==> src/rtl/io_port_pkg.sv <==
// io_port_pkg
// Shared constants for the memory-mapped I/O port bank: register map
// addresses, the channel-count ceiling and a helper sizing the debounce
// counter. Imported by io_debounce and io_port_bank.
package io_port_pkg;

  // Register map (4-bit bus address)
  localparam logic [3:0] ADDR_IN_BASE  = 4'h0;
  localparam logic [3:0] ADDR_OUT_BASE = 4'h4;
  localparam logic [3:0] ADDR_STATUS   = 4'h8;
  localparam logic [3:0] ADDR_MASK     = 4'h9;

  // The map reserves four slots for each of IN_k and OUT_k
  localparam int MAX_CH = 4;

  // Counter must hold DEBOUNCE_CYCLES-1; one spare bit keeps the
  // DEBOUNCE_CYCLES=1 case at a legal non-zero width.
  function automatic int dbc_cnt_width(input int cycles);
    return $clog2(cycles) + 1;
  endfunction

endpackage

==> src/rtl/io_debounce.sv <==
// io_debounce
// One input channel: two-flop synchroniser on every bit followed by a
// channel-wide debounce filter. A new value is accepted only once the
// synchronised input has differed from the accepted value for
// DEBOUNCE_CYCLES consecutive cycles.
//
// Ports:
//   clk      in   system clock
//   rst_n    in   asynchronous active-low reset
//   din      in   raw asynchronous device input, DATA_W bits
//   stable   out  debounced (accepted) value
//   changed  out  high in the cycle whose rising edge loads a new stable
module io_debounce
  import io_port_pkg::*;
#(
  parameter int DATA_W          = 16,
  parameter int DEBOUNCE_CYCLES = 4
) (
  input  logic              clk,
  input  logic              rst_n,
  input  logic [DATA_W-1:0] din,
  output logic [DATA_W-1:0] stable,
  output logic              changed
);

  localparam int              CNT_W   = dbc_cnt_width(DEBOUNCE_CYCLES);
  localparam logic [CNT_W-1:0] CNT_MAX = CNT_W'(DEBOUNCE_CYCLES - 1);

  logic [DATA_W-1:0] s1_q, s1_d;
  logic [DATA_W-1:0] s2_q, s2_d;
  logic [DATA_W-1:0] stable_q, stable_d;
  logic [CNT_W-1:0]  cnt_q, cnt_d;
  logic              accept;

  // Any cycle where s2 matches stable restarts the count, so a glitch
  // has to persist for the full window before it is believed.
  always_comb begin
    s1_d     = din;
    s2_d     = s1_q;
    stable_d = stable_q;
    cnt_d    = '0;
    accept   = 1'b0;
    if (s2_q != stable_q) begin
      if (cnt_q == CNT_MAX) begin
        accept   = 1'b1;
        stable_d = s2_q;
      end else begin
        cnt_d = cnt_q + CNT_W'(1);
      end
    end
  end

  always_ff @(posedge clk or negedge rst_n) begin
    if (!rst_n) begin
      s1_q     <= '0;
      s2_q     <= '0;
      stable_q <= '0;
      cnt_q    <= '0;
    end else begin
      s1_q     <= s1_d;
      s2_q     <= s2_d;
      stable_q <= stable_d;
      cnt_q    <= cnt_d;
    end
  end

  assign stable  = stable_q;
  // accept only fires when s2 differs from stable, so every pulse marks
  // a real change of value.
  assign changed = accept;

endmodule

==> src/rtl/io_port_bank.sv <==
// io_port_bank
// Memory-mapped I/O block between the core's load/store path and the
// board switches/LEDs. N_IN debounced input channels, N_OUT latched
// output channels, per-input change flags (STATUS, write-1-to-clear)
// and a maskable level interrupt.
//
// Register map: 0x0-0x3 IN_k (RO), 0x4-0x7 OUT_k (RW),
//               0x8 STATUS (W1C), 0x9 MASK (RW). Others read 0.
//
// Ports:
//   clk         in   system clock
//   rst_n       in   asynchronous active-low reset
//   bus_addr    in   register address
//   bus_wdata   in   write data
//   bus_we      in   single-cycle write strobe
//   bus_re      in   single-cycle read strobe
//   bus_rdata   out  registered read data
//   bus_rvalid  out  registered read-valid, the cycle after bus_re
//   in_dev      in   raw device inputs, channel k at [k*DATA_W +: DATA_W]
//   out_dev     out  output channel registers, same packing
//   irq         out  registered |(STATUS & MASK)
module io_port_bank
  import io_port_pkg::*;
#(
  parameter int                DATA_W          = 16,
  parameter int                N_IN            = 2,
  parameter int                N_OUT           = 2,
  parameter int                DEBOUNCE_CYCLES = 4,
  parameter logic [DATA_W-1:0] OUT_RESET       = '0
) (
  input  logic                    clk,
  input  logic                    rst_n,
  input  logic [3:0]              bus_addr,
  input  logic [DATA_W-1:0]       bus_wdata,
  input  logic                    bus_we,
  input  logic                    bus_re,
  output logic [DATA_W-1:0]       bus_rdata,
  output logic                    bus_rvalid,
  input  logic [N_IN*DATA_W-1:0]  in_dev,
  output logic [N_OUT*DATA_W-1:0] out_dev,
  output logic                    irq
);

  if (N_IN < 1 || N_IN > MAX_CH || N_OUT < 1 || N_OUT > MAX_CH) begin : g_bad_params
    $error("io_port_bank: N_IN and N_OUT must be in 1..4");
  end

  logic [N_IN-1:0][DATA_W-1:0]  in_stable;
  logic [N_IN-1:0]              in_changed;

  logic [N_OUT-1:0][DATA_W-1:0] out_q, out_d;
  logic [N_IN-1:0]              status_q, status_d;
  logic [N_IN-1:0]              mask_q, mask_d;
  logic [N_IN-1:0]              status_clr;
  logic [DATA_W-1:0]            rdata_q, rdata_d;
  logic [DATA_W-1:0]            rd_mux;
  logic                         rvalid_q, rvalid_d;
  logic                         irq_q, irq_d;

  for (genvar k = 0; k < N_IN; k++) begin : g_in
    io_debounce #(
      .DATA_W          (DATA_W),
      .DEBOUNCE_CYCLES (DEBOUNCE_CYCLES)
    ) u_debounce (
      .clk     (clk),
      .rst_n   (rst_n),
      .din     (in_dev[k*DATA_W +: DATA_W]),
      .stable  (in_stable[k]),
      .changed (in_changed[k])
    );
  end

  // Write decode. Writes to IN_k, missing channels and unmapped
  // addresses fall through with nothing updated.
  always_comb begin
    out_d      = out_q;
    mask_d     = mask_q;
    status_clr = '0;
    if (bus_we) begin
      for (int k = 0; k < N_OUT; k++) begin
        if (bus_addr == 4'(ADDR_OUT_BASE + k)) out_d[k] = bus_wdata;
      end
      if (bus_addr == ADDR_STATUS) status_clr = bus_wdata[N_IN-1:0];
      if (bus_addr == ADDR_MASK)   mask_d     = bus_wdata[N_IN-1:0];
    end
    // OR-ing the change pulses in last lets a new change win over a
    // simultaneous write-1-to-clear.
    status_d = (status_q & ~status_clr) | in_changed;
    irq_d    = |(status_q & mask_q);
  end

  // Read mux works on current register values, so a read and write to
  // the same address in one cycle returns the pre-write contents.
  always_comb begin
    rd_mux = '0;
    for (int k = 0; k < N_IN; k++) begin
      if (bus_addr == 4'(ADDR_IN_BASE + k)) rd_mux = in_stable[k];
    end
    for (int k = 0; k < N_OUT; k++) begin
      if (bus_addr == 4'(ADDR_OUT_BASE + k)) rd_mux = out_q[k];
    end
    if (bus_addr == ADDR_STATUS) rd_mux[N_IN-1:0] = status_q;
    if (bus_addr == ADDR_MASK)   rd_mux[N_IN-1:0] = mask_q;
    rdata_d  = bus_re ? rd_mux : rdata_q;
    rvalid_d = bus_re;
  end

  always_ff @(posedge clk or negedge rst_n) begin
    if (!rst_n) begin
      out_q    <= {N_OUT{OUT_RESET}};
      status_q <= '0;
      mask_q   <= '0;
      rdata_q  <= '0;
      rvalid_q <= 1'b0;
      irq_q    <= 1'b0;
    end else begin
      out_q    <= out_d;
      status_q <= status_d;
      mask_q   <= mask_d;
      rdata_q  <= rdata_d;
      rvalid_q <= rvalid_d;
      irq_q    <= irq_d;
    end
  end

  assign out_dev    = out_q;
  assign bus_rdata  = rdata_q;
  assign bus_rvalid = rvalid_q;
  assign irq        = irq_q;

endmodule

==> config.mk <==
export PLATFORM = asap7
export DESIGN_NAME = io_port_bank
export DESIGN_NICKNAME = d
export VERILOG_FILES = /design/src/rtl/io_port_pkg.sv /design/src/rtl/io_debounce.sv /design/src/rtl/io_port_bank.sv
export SDC_FILE = /design/constraint.sdc
export NUM_CORES = 1
export LEC_CHECK = 0
export ABC_CLOCK_PERIOD_IN_PS = 220
export BUFFER_PORTS_ARGS = -buffer_cell BUFx4_ASAP7_75t_R
export CAP_MARGIN = 30
export CORE_ASPECT_RATIO = 0.6
export CORE_UTILIZATION = 58
export CORNER = BC
export CTS_CLUSTER_DIAMETER = 10
export CTS_CLUSTER_SIZE = 12
export DETAILED_ROUTE_END_ITERATION = 12
export PLACE_DENSITY = 0.82
export RECOVER_POWER = 100
export SLEW_MARGIN = 5
export SYNTH_ARGS = -nofsm -noshare
export SYNTH_HDL_FRONTEND = slang
export SYNTH_SLANG_ARGS = --single-unit
==> constraint.sdc <==
# times in ps, capacitances in fF
create_clock -name clk -period 220 [get_ports clk]
set_clock_uncertainty 10 [all_clocks]
set_input_delay 33 -clock clk [delete_from_list [all_inputs] [get_ports clk]]
set_output_delay 33 -clock clk [all_outputs]
set_load 2 [all_outputs]
==> run_results.csv, run 1 <==
group,metric,value,unit
outcome,outcome,"finished, final reports clean",
final_layout,drive_gt1_share,42.1,%
final_layout,nNetsFinal,1049,
sta,slew_headroom,56.8,%
global_routing,grt_max_degree,40,
clock_tree,cts_tree,"built",
logic_synthesis,synth_cell_types,28,
critical_path,worstSetupPathType,"register to register",
route,avgRoutedWirePerCell,2.09,um
critical_path,rr_startpoint,"g_in[1].u_debounce.stable[12]",
floorplan,num_io_pins,106,
floorplan,start_util,60.2,%
global_routing,grt_use_total,12.4,%
global_routing,grt_pass1_wl,3530,um
critical_path,worstSetupEndpoint,"g_in[1].u_debounce.stable[4]",
route,wl_m4,392,um
critical_path,end_kind,"register",
sta,tightest_slew,138,ps
route,wl_m2,691,um
sta,rsz0062_at_grt,"false",
clock_tree,clock-sinks,156,
clock_tree,ctsRootBufferMaster,"BUFx4",
floorplan,dieArea,227,um^2
job,maxCapViolCount,0,
clock_tree,cts_buffer_depth,2,
floorplan,std_cell_rows,36,
route,detail-route-antenna-nets,0,
hold_path,hold_path_class,"input port to register",
logic_synthesis,yosysSeqAreaShare,60.4,%
clock_tree,postCtsSetupRepairBufs,0,
sta,setup_violations,0,
clock_tree,cts_resized,0,
route,vias_per_cell,6.73,
logic_synthesis,syn_area_per_cell,0.177,um^2
logic_synthesis,syn_area,97.9,um^2
sta,slew_violations,0,
floorplan,core_area,163,um^2
route,drt-initial-drc-count,210,
floorplan,die_y,12.1,um
final_layout,area_growth,37.9,%
global_routing,grt_overflow,0,
pwr,peakVddDrop,7.53,mV
clock_tree,clk_pin_slew,14,ps
clock_tree,cts_max_level,4,
critical_path,r2r_cells,5,
final_layout,fin_util,83.0,%
critical_path,start_kind,"register",
sta,finalCriticalPeriod,214,ps
floorplan,die_width,18.8,um
placement,port_buffers,105,
critical_path,crit_path_start,"g_in[1].u_debounce.stable[12]",
logic_synthesis,syn_inst,553,
clock_tree,cts_made_buffers,17,
critical_path,critical_path_arrival,251,ps
sta,tns,0,ps
route,routed_wl,2260,um
route,dr_wl_m3,1110,um
clock_tree,clk_latency,66,ps
route,dr.pass1.iters,4,
critical_path,path_max_fanout,16,
sta,fmax,4670,MHz
critical_path,cp.required,256,ps
route,drc,0,
pwr,p_leak,0.0633,uW
logic_synthesis,ys_ff_latch,156,
final_layout,antenna_cells,0,
sta,fin_crit_sh,97.3,%
critical_path,reg2reg_slack,6,ps
global_routing,grt_pass1_vias,6888,
route,num_vias,7260,
placement,post-dp-hpwl,1470,um
critical_path,r2r_end,"g_in[1].u_debounce.stable[4]",
placement,gp_congestion,0.580,
logic_synthesis,yosys_warnings,1,
pwr,power.density,20100,nW/um^2
sta,timing_hold_violations_final,0,
[where the power goes]
part	switching [uW]	total [uW]	internal [uW]	leakage, uW
registers	123	1120	996	0.0184
logic	243	576	334	0.0401
clock network	509	1020	512	0.00478
[flip-flops by register name, summed over array words and instances, names as in the netlist]
signal	count
bus_rdata	16
bus_rvalid	1
g_in.u_debounce.cnt_q	6
g_in.u_debounce.s1_q	32
g_in.u_debounce.s2_q	32
g_in.u_debounce.stable	32
irq	1
mask_q	2
out_dev	32
status_q	2
[synthesized netlist by cell type, drive strengths merged]
| library cell | instances | area [um^2] |
|---|---|---|
| AND2 | 4 | 0.350 |
| AND3 | 2 | 0.175 |
| AND4 | 2 | 0.204 |
| AO21 | 34 | 2.97 |
| AOI21 | 33 | 3.85 |
| BUF | 28 | 3.25 |
| DFFASRHQN | 156 | 59.1 |
| INV | 92 | 4.04 |
| NAND2 | 4 | 0.350 |
| NOR2 | 38 | 3.44 |
| OA21 | 18 | 1.84 |
| OA211 | 34 | 3.97 |
| OA22 | 2 | 0.292 |
| OAI21 | 3 | 0.350 |
| OAI22 | 31 | 4.52 |
| OR2 | 4 | 0.525 |
| OR3 | 16 | 1.40 |
| OR4 | 14 | 1.43 |
| OR5 | 3 | 0.350 |
| TIEHI | 1 | 0.0437 |
| XOR2 | 34 | 5.45 |
[worst max-delay path, stage by stage, from the launching register on]
cell and delay (ps):
DFFASRHQNx1 55, XOR2x2 28, OR4x1 27, OR2x2 34, OA211x2 29, AOI21x1 11
[what timing repair did]
| action | CTS | global route |
|---|---|---|
| endpoints found under the setup margin | 0 | 0 |
| hold buffers | 167 | 4 |
| hold endpoints to repair | 122 | 4 |
[final cells by class]
class	count	area (um^2)
Clock buffer	18	3.54
Sequential cell	156	59.1
Tie cell	156	6.82
Tap cell	72	2.10
Clock inverter	14	3.31
Inverter	92	4.02
Timing Repair Buffer	294	24.7
Fill cell	611	27.6
Multi-Input combinational cell	276	31.5
[how the worst min path moves through the flow]
stage	startpoint	to	slack, ps	cells after the start
after global placement	g_in[0].u_debounce.s1_q[8]	g_in[0].u_debounce.s2_q[8]	21	1
after detailed placement	g_in[0].u_debounce.s1_q[13]	g_in[0].u_debounce.s2_q[13]	21	1
after CTS	bus_wdata[1]	status_q[1]	0.08	4
final	bus_wdata[11]	out_dev[11]	2	4
after floorplan	rst_n	bus_rdata[0]	6	0
after global routing	bus_wdata[11]	out_dev[11]	0.1	4
[layout by cell type (no fill, tap or decap), drive strengths merged, types with 18 or more instances in the layout]
cell	synthesis	layout
DFFASRHQN	156	156
AOI21	33	33
NOR2	38	38
XOR2	34	34
TIEHI	1	156
OA21	18	18
OAI22	31	31
AO21	34	34
INV	92	98
OA211	34	34
BUF	28	312
[kinds of logic after synthesis]
| group | share of synthesized area [%] |
|---|---|
| buffers and inverters | 7.44 |
| xor gates and xnor gates | 5.57 |
| AOI/OAI and AO/OA | 18.2 |
| and+or+nand+nor | 8.40 |
| DFF | 60.4 |
| other | 0.0447 |
[through the flow]
stage / cell area [um^2] / hold WS [ps] / setup slack [ps] / instances / power (uW)
6_report: 135 / 1.55 / 5.91 / 1078 / 2720
5_1_grt: 135 / 0.0958 / 2.06 / 1078 / 2780
4_1_cts: 135 / 0.0809 / 11.4 / 1074 / 2710
3_5_place_dp: 116 / 21.1 / 17.3 / 875 / 1640
3_3_place_gp: 116 / 21.0 / 19.7 / 875 / 1630
2_1_floorplan: 105 / 6.10 / 21.8 / 708 / 1410
[routing by layer]
layer | global-route usage (%) | part of all wire (%) | vias to the layer above
M7 | 0 | 0 | -
M6 | 0 | 0 | 0
M5 | 2.83 | 2.6 | 2
M4 | 4.41 | 17 | 74
M3 | 24.6 | 49 | 728
M2 | 29.7 | 31 | 3902
M1 | - | - | 2554
No activity file was read; power rests on OpenSTA's default activity.
==> run 2: changes to the inputs <==
--- a/config.mk
+++ b/config.mk
@@ -9,12 +9,12 @@
 export BUFFER_PORTS_ARGS = -buffer_cell BUFx4_ASAP7_75t_R
 export CAP_MARGIN = 30
 export CORE_ASPECT_RATIO = 0.6
-export CORE_UTILIZATION = 58
+export CORE_UTILIZATION = 45
 export CORNER = BC
 export CTS_CLUSTER_DIAMETER = 10
 export CTS_CLUSTER_SIZE = 12
 export DETAILED_ROUTE_END_ITERATION = 12
-export PLACE_DENSITY = 0.82
+export PLACE_DENSITY = 0.67
 export RECOVER_POWER = 100
 export SLEW_MARGIN = 5
 export SYNTH_ARGS = -nofsm -noshare
==> run 2 against run 1 <==
  * Critical path depth stayed put
  * Cell count is 1.4% higher
  * Clock power is 5% lower
  * Total power is 2.1% lower
==> run_results.csv, run 2 (same netlist as run 1, synthesis figures left out) <==
group,metric,value,unit
clock_tree,ctsRootBufferMaster,"BUFx4",
clock_tree,cts_max_level,4,
sta,rsz0062_at_grt,"false",
global_routing,grt_pass1_vias,6691,
final_layout,area_growth,37.0,%
placement,gp_congestion,0.589,
clock_tree,postCtsSetupRepairBufs,0,
clock_tree,cts_buffer_depth,2,
critical_path,worstSetupPathType,"register to register",
floorplan,core_area,216,um^2
critical_path,cp.required,256,ps
pwr,power.density,19800,nW/um^2
final_layout,layout_common_cells,"179 x BUFx2, 156 x DFFASRHQNx1, 156 x TIEHIx1",
pwr,peakVddDrop,7.22,mV
sta,timing.final.ws_setup,8.48,ps
floorplan,start_util,45.4,%
critical_path,critical_path_arrival,248,ps
route,drc,0,
route,vias_per_cell,6.49,
floorplan,std_cell_rows,42,
route,avgRoutedWirePerCell,1.93,um
sta,finalCriticalPeriod,212,ps
sta,setup_violations,0,
clock_tree,clk_latency,63,ps
hold_path,hold_depth,4,
sta,tns,0,ps
hold_path,hold_path_class,"input port to register",
critical_path,rr_startpoint,"g_in[0].u_debounce.stable[0]",
floorplan,num_io_pins,106,
final_layout,nFillCells,1091,
clock_tree,clock-sinks,156,
critical_path,path_max_fanout,16,
sta,slew_headroom,55.7,%
sta,tightest_slew,142,ps
final_layout,nNetsFinal,1052,
critical_path,start_kind,"register",
job,maxCapViolCount,0,
placement,post-dp-hpwl,1500,um
sta,slew_violations,0,
route,wl_m2,828,um
outcome,outcome,"finished, final reports clean",
route,dr_wl_m3,999,um
clock_tree,cts_made_buffers,17,
route,detail-route-antenna-nets,0,
route,num_vias,7095,
placement,port_buffers,105,
global_routing,grt_max_degree,42,
route,dr.pass1.iters,4,
route,wl_m4,237,um
hold_path,hold_end,"status_q[0]",
floorplan,die_y,13.4,um
final_layout,antenna_cells,0,
route,routed.top_layer,"M5",
sta,fin_crit_sh,96.1,%
placement,dpl_worst_slack,16.4,ps
route,drt-initial-drc-count,227,
route,routed_wl,2110,um
sta,timing_hold_violations_final,0,
global_routing,grt_overflow,0,
critical_path,r2r_end,"g_in[0].u_debounce.stable[14]",
global_routing,grt_use_total,9.50,%
critical_path,r2r_cells,5,
critical_path,reg2reg_slack,8,ps
final_layout,layout_commonest_cell,"BUFx2",
floorplan,dieArea,283,um^2
clock_tree,cts_tree,"built",
global_routing,grt_pass1_wl,3360,um
pwr,p_leak,0.0634,uW
hold_path,hold_path.startpoint,"bus_wdata[0]",
final_layout,drive_gt1_share,42.3,%
sta,fmax,4730,MHz
critical_path,end_kind,"register",
floorplan,die_width,21.0,um
clock_tree,clk_pin_slew,12,ps
## run 2: changes by cell type in the layout (fill, tap and decap cells not counted)
cell	delta
BUFx6f	+2
BUFx12	+1
BUFx3	+4
CKINVDCx6p67	-5
CKINVDCx8	-2
INVx4	+1
INVx3	+3
BUFx2	-1
## run 2: through the flow
| stage | utilization, % | hold WS [ps] | power [uW] | instances | instance area [um^2] |
|---|---|---|---|---|---|
| 2_1_floorplan | - | 6.10 | 1410 | 708 | 105 |
| 6_report | 62.2 | 3.64 | 2660 | 1093 | 134 |
| 3_3_place_gp | 54.3 | 20.9 | 1640 | 891 | 117 |
| 4_1_cts | 62.4 | 0.141 | 2670 | 1092 | 135 |
| 5_1_grt | 62.2 | 0.112 | 2740 | 1093 | 134 |
| 3_5_place_dp | 54.3 | 21.3 | 1650 | 891 | 117 |
## run 2: metal layers
metal  GRT usage, %  vias up
M7                0        -
M6                0        0
M5             2.39        0
M4             3.32       66
M3             18.0      512
M2             23.2     3957
M1                -     2560
## run 2: worst max path at each step
| stage | startpoint | endpoint |
|---|---|---|
| 2_1_floorplan | g_in[0].u_debounce.stable[13] | g_in[0].u_debounce.stable[10] |
| 3_3_place_gp | g_in[1].u_debounce.stable[4] | g_in[1].u_debounce.stable[9] |
| 3_5_place_dp | g_in[0].u_debounce.stable[12] | g_in[0].u_debounce.stable[14] |
| 4_1_cts | g_in[0].u_debounce.stable[0] | g_in[0].u_debounce.stable[4] |
| 5_1_grt | g_in[0].u_debounce.stable[2] | status_q[0] |
| 6_report | g_in[0].u_debounce.stable[0] | g_in[0].u_debounce.stable[14] |
## run 2: final cells by class
type                       count  area (um^2)  area share, %
tap                           84         2.45           1.83
sequential                   156         59.1           44.1
clock inverter                11         1.22          0.913
clock buffer                  21         3.92           2.92
multi-input combinational    276         31.5           23.5
timing repair buffer         297         25.1           18.7
inverter                      92         4.02           3.00
tie                          156         6.82           5.09
## run 2: worst max-delay path, stage by stage, from the launching register on
cell and delay [ps]:
DFFASRHQNx1 53, XOR2x2 27, OR4x1 30, OR2x2 32, OA211x2 29, AOI21x1 10
## run 2: what timing repair did
action                    CTS  global route
hold endpoints to repair  118             2
hold buffers              169             1
gates resized for setup     0             0
## run 2: power breakdown
group | total (uW) | switching [uW] | internal, uW
sequential | 1120 | 118 | 997
clock | 965 | 441 | 524
combinational | 580 | 243 | 337
==> run 3: changes to the inputs <==
--- a/config.mk
+++ b/config.mk
@@ -14,6 +14,7 @@
 export CTS_CLUSTER_DIAMETER = 10
 export CTS_CLUSTER_SIZE = 12
 export DETAILED_ROUTE_END_ITERATION = 12
+export GPL_TIMING_DRIVEN = 0
 export PLACE_DENSITY = 0.67
 export RECOVER_POWER = 100
 export SLEW_MARGIN = 5
==> run 3 against run 2 <==
  * Non-clock buffer count increased by 13
  * Critical path depth grew 1
  * Combinational power is essentially flat
  * Core utilization rose by 0.57 points
  * Via count is 0.47% higher
  * Cell count is 1.2% higher
  * Wire length rose by 2.7%
  * Sequential share of layout area is 0.40 points lower
  * Sequential power hardly changed
  * Fmax fell by 2.8%
  * Register-to-register slack worse by 6 ps
  * Clock-buffer cell count grew 2
  * Largest cell class unchanged
==> run_results.csv, run 3 (same netlist as run 1, synthesis figures left out) <==
group,metric,value,unit
outcome,outcome,"finished, final reports clean",
placement,port_buffers,104,
floorplan,core_area,216,um^2
sta,timing.final.ws_setup,2.45,ps
pwr,p_sw_share,29.3,%
critical_path,critical_path.max_stage_delay,53,ps
route,wl_m4,285,um
critical_path,r2r_cells,6,
clock_tree,clk_pin_slew,12,ps
final_layout,fin_area,135,um^2
floorplan,start_util,45.4,%
route,routed_wl,2170,um
sta,rsz0062_at_grt,"false",
route,avgRoutedWirePerCell,1.96,um
clock_tree,ctsRootBufferMaster,"BUFx4",
critical_path,cp.required,257,ps
final_layout,antenna_cells,0,
placement,dpl_worst_slack,9.36,ps
pwr,p_leak,0.0664,uW
sta,fin_crit_sh,98.9,%
pwr,internal_power,1880,uW
floorplan,die_y,13.4,um
clock_tree,clk_latency,62,ps
route,drt-initial-drc-count,201,
job,maxCapViolCount,0,
sta,finalCriticalPeriod,218,ps
global_routing,grt_use_total,9.65,%
placement,place_area,118,um^2
clock_tree,cts_tree,"built",
critical_path,start_kind,"register",
sta,setup_violations,0,
global_routing,grt_max_degree,71,
final_layout,nNetsFinal,1065,
final_layout,layout_commonest_cell,"BUFx2",
placement,gp_congestion,0.581,
final_layout,area_growth,38.2,%
critical_path,end_kind,"register",
critical_path,crit_chain,"XOR2x2 > OR4x1 > OR2x2 > BUFx6f > OA211x2 > AOI21x1",
route,num_vias,7128,
critical_path,worstSetupPathType,"register to register",
global_routing,grt_pass1_vias,6567,
route,drc,0,
route,dr.pass1.iters,4,
final_layout,layout_common_cells,"193 x BUFx2, 156 x DFFASRHQNx1, 156 x TIEHIx1",
floorplan,die_width,21.0,um
sta,slew_headroom,7.36,%
critical_path,crit_family,"simple AND/OR/NAND/NOR gates",
hold_path,hold_path_class,"input port to register",
route,routed.top_layer,"M5",
floorplan,num_io_pins,106,
route,dr_wl_m3,954,um
critical_path,crit_slowest_cell,"DFFASRHQNx1",
sta,tns,0,ps
placement,post-dp-hpwl,1580,um
hold_path,hold_end,"status_q[1]",
global_routing,grt_pass1_wl,3380,um
final_layout,drive_gt1_share,43.0,%
hold_path,hold_depth,4,
floorplan,dieArea,283,um^2
sta,fmax,4600,MHz
clock_tree,cts_max_level,4,
critical_path,r2r_end,"g_in[0].u_debounce.stable[10]",
route,detail-route-antenna-nets,0,
floorplan,std_cell_rows,42,
clock_tree,clock-sinks,156,
critical_path,reg2reg_slack,2,ps
sta,slew_violations,0,
clock_tree,cts_buffer_depth,2,
critical_path,rr_startpoint,"g_in[0].u_debounce.stable[13]",
pwr,p_seq_share,42.2,%
final_layout,fin_util,62.8,%
route,vias_per_cell,6.44,
pwr,switching_power,776,uW
critical_path,path_max_fanout,10,
critical_path,critical_path_arrival,254,ps
pwr,power.share.combinational,21.8,%
clock_tree,cts_made_buffers,17,
pwr,peakVddDrop,8.18,mV
sta,tightest_slew,296,ps
hold_path,hold_path.startpoint,"bus_wdata[1]",
sta,timing_hold_violations_final,0,
clock_tree,cts_resized,0,
critical_path,cp_num_buf_inv,1,
pwr,total_power,2650,uW
pwr,pwr-share-clk,36.0,%
global_routing,grt_overflow,0,
route,wl_m2,873,um
pwr,power.density,19600,nW/um^2
[run 3: power by group through the flow]
stage	Sequential (uW)	Combinational (uW)	Clock, uW
final	1120	577	956
after global routing	1130	604	1000
after CTS	1120	579	968
after detailed placement	1130	508	0
after global placement	1140	500	0
after floorplan	1110	296	0
[run 3: final cells by class]
type / instances / area (um^2)
Buffer: 28 / 3.03
Inverter: 92 / 4.04
Tie cell: 156 / 6.82
Clock buffer: 23 / 4.17
Tap cell: 84 / 2.45
Timing Repair Buffer: 282 / 23.6
Clock inverter: 9 / 0.744
Multi-Input combinational cell: 276 / 31.3
Sequential cell: 156 / 59.1
Fill cell: 1094 / 80.2
[run 3: worst reg2reg max path, stage delays in order, from the launching register on]
cell	delay (ps)
DFFASRHQNx1	53
XOR2x2	28
OR4x1	31
OR2x2	26
BUFx6f	19
OA211x2	27
AOI21x1	10
[run 3: through the flow]
stage,instances,hold WS [ps]
finish,1106,3.65
global placement,896,20.9
floorplan,708,6.10
detailed placement,898,21.1
global route,1106,0.567
CTS,1103,0.132
[run 3: timing repair]
item                       in CTS  in global routing
setup endpoints to repair       0                  4
setup buffers                   0                  2
hold endpoints to repair      102                  1
hold buffers                  173                  1
[run 3: layer usage]
metal  GRT usage [%]  vias up
M7                 0        -
M6                 0        0
M5              2.34        0
M4              3.82       60
M3              16.7      493
M2              25.1     3989
M1                 -     2586
[run 3: how the worst max path moves through the flow]
stage | start | end | slack, ps | depth (start not counted)
after floorplan | g_in[0].u_debounce.stable[13] | g_in[0].u_debounce.stable[10] | 22 | 6
after global placement | bus_addr[0] | bus_rdata[9] | 11 | 8
after detailed placement | g_in[0].u_debounce.stable[13] | g_in[0].u_debounce.stable[10] | 9 | 6
after CTS | g_in[0].u_debounce.stable[13] | g_in[0].u_debounce.stable[9] | 5 | 6
after global routing | g_in[1].u_debounce.stable[10] | g_in[1].u_debounce.stable[13] | 0.6 | 6
final | g_in[0].u_debounce.stable[13] | g_in[0].u_debounce.stable[10] | 2 | 6
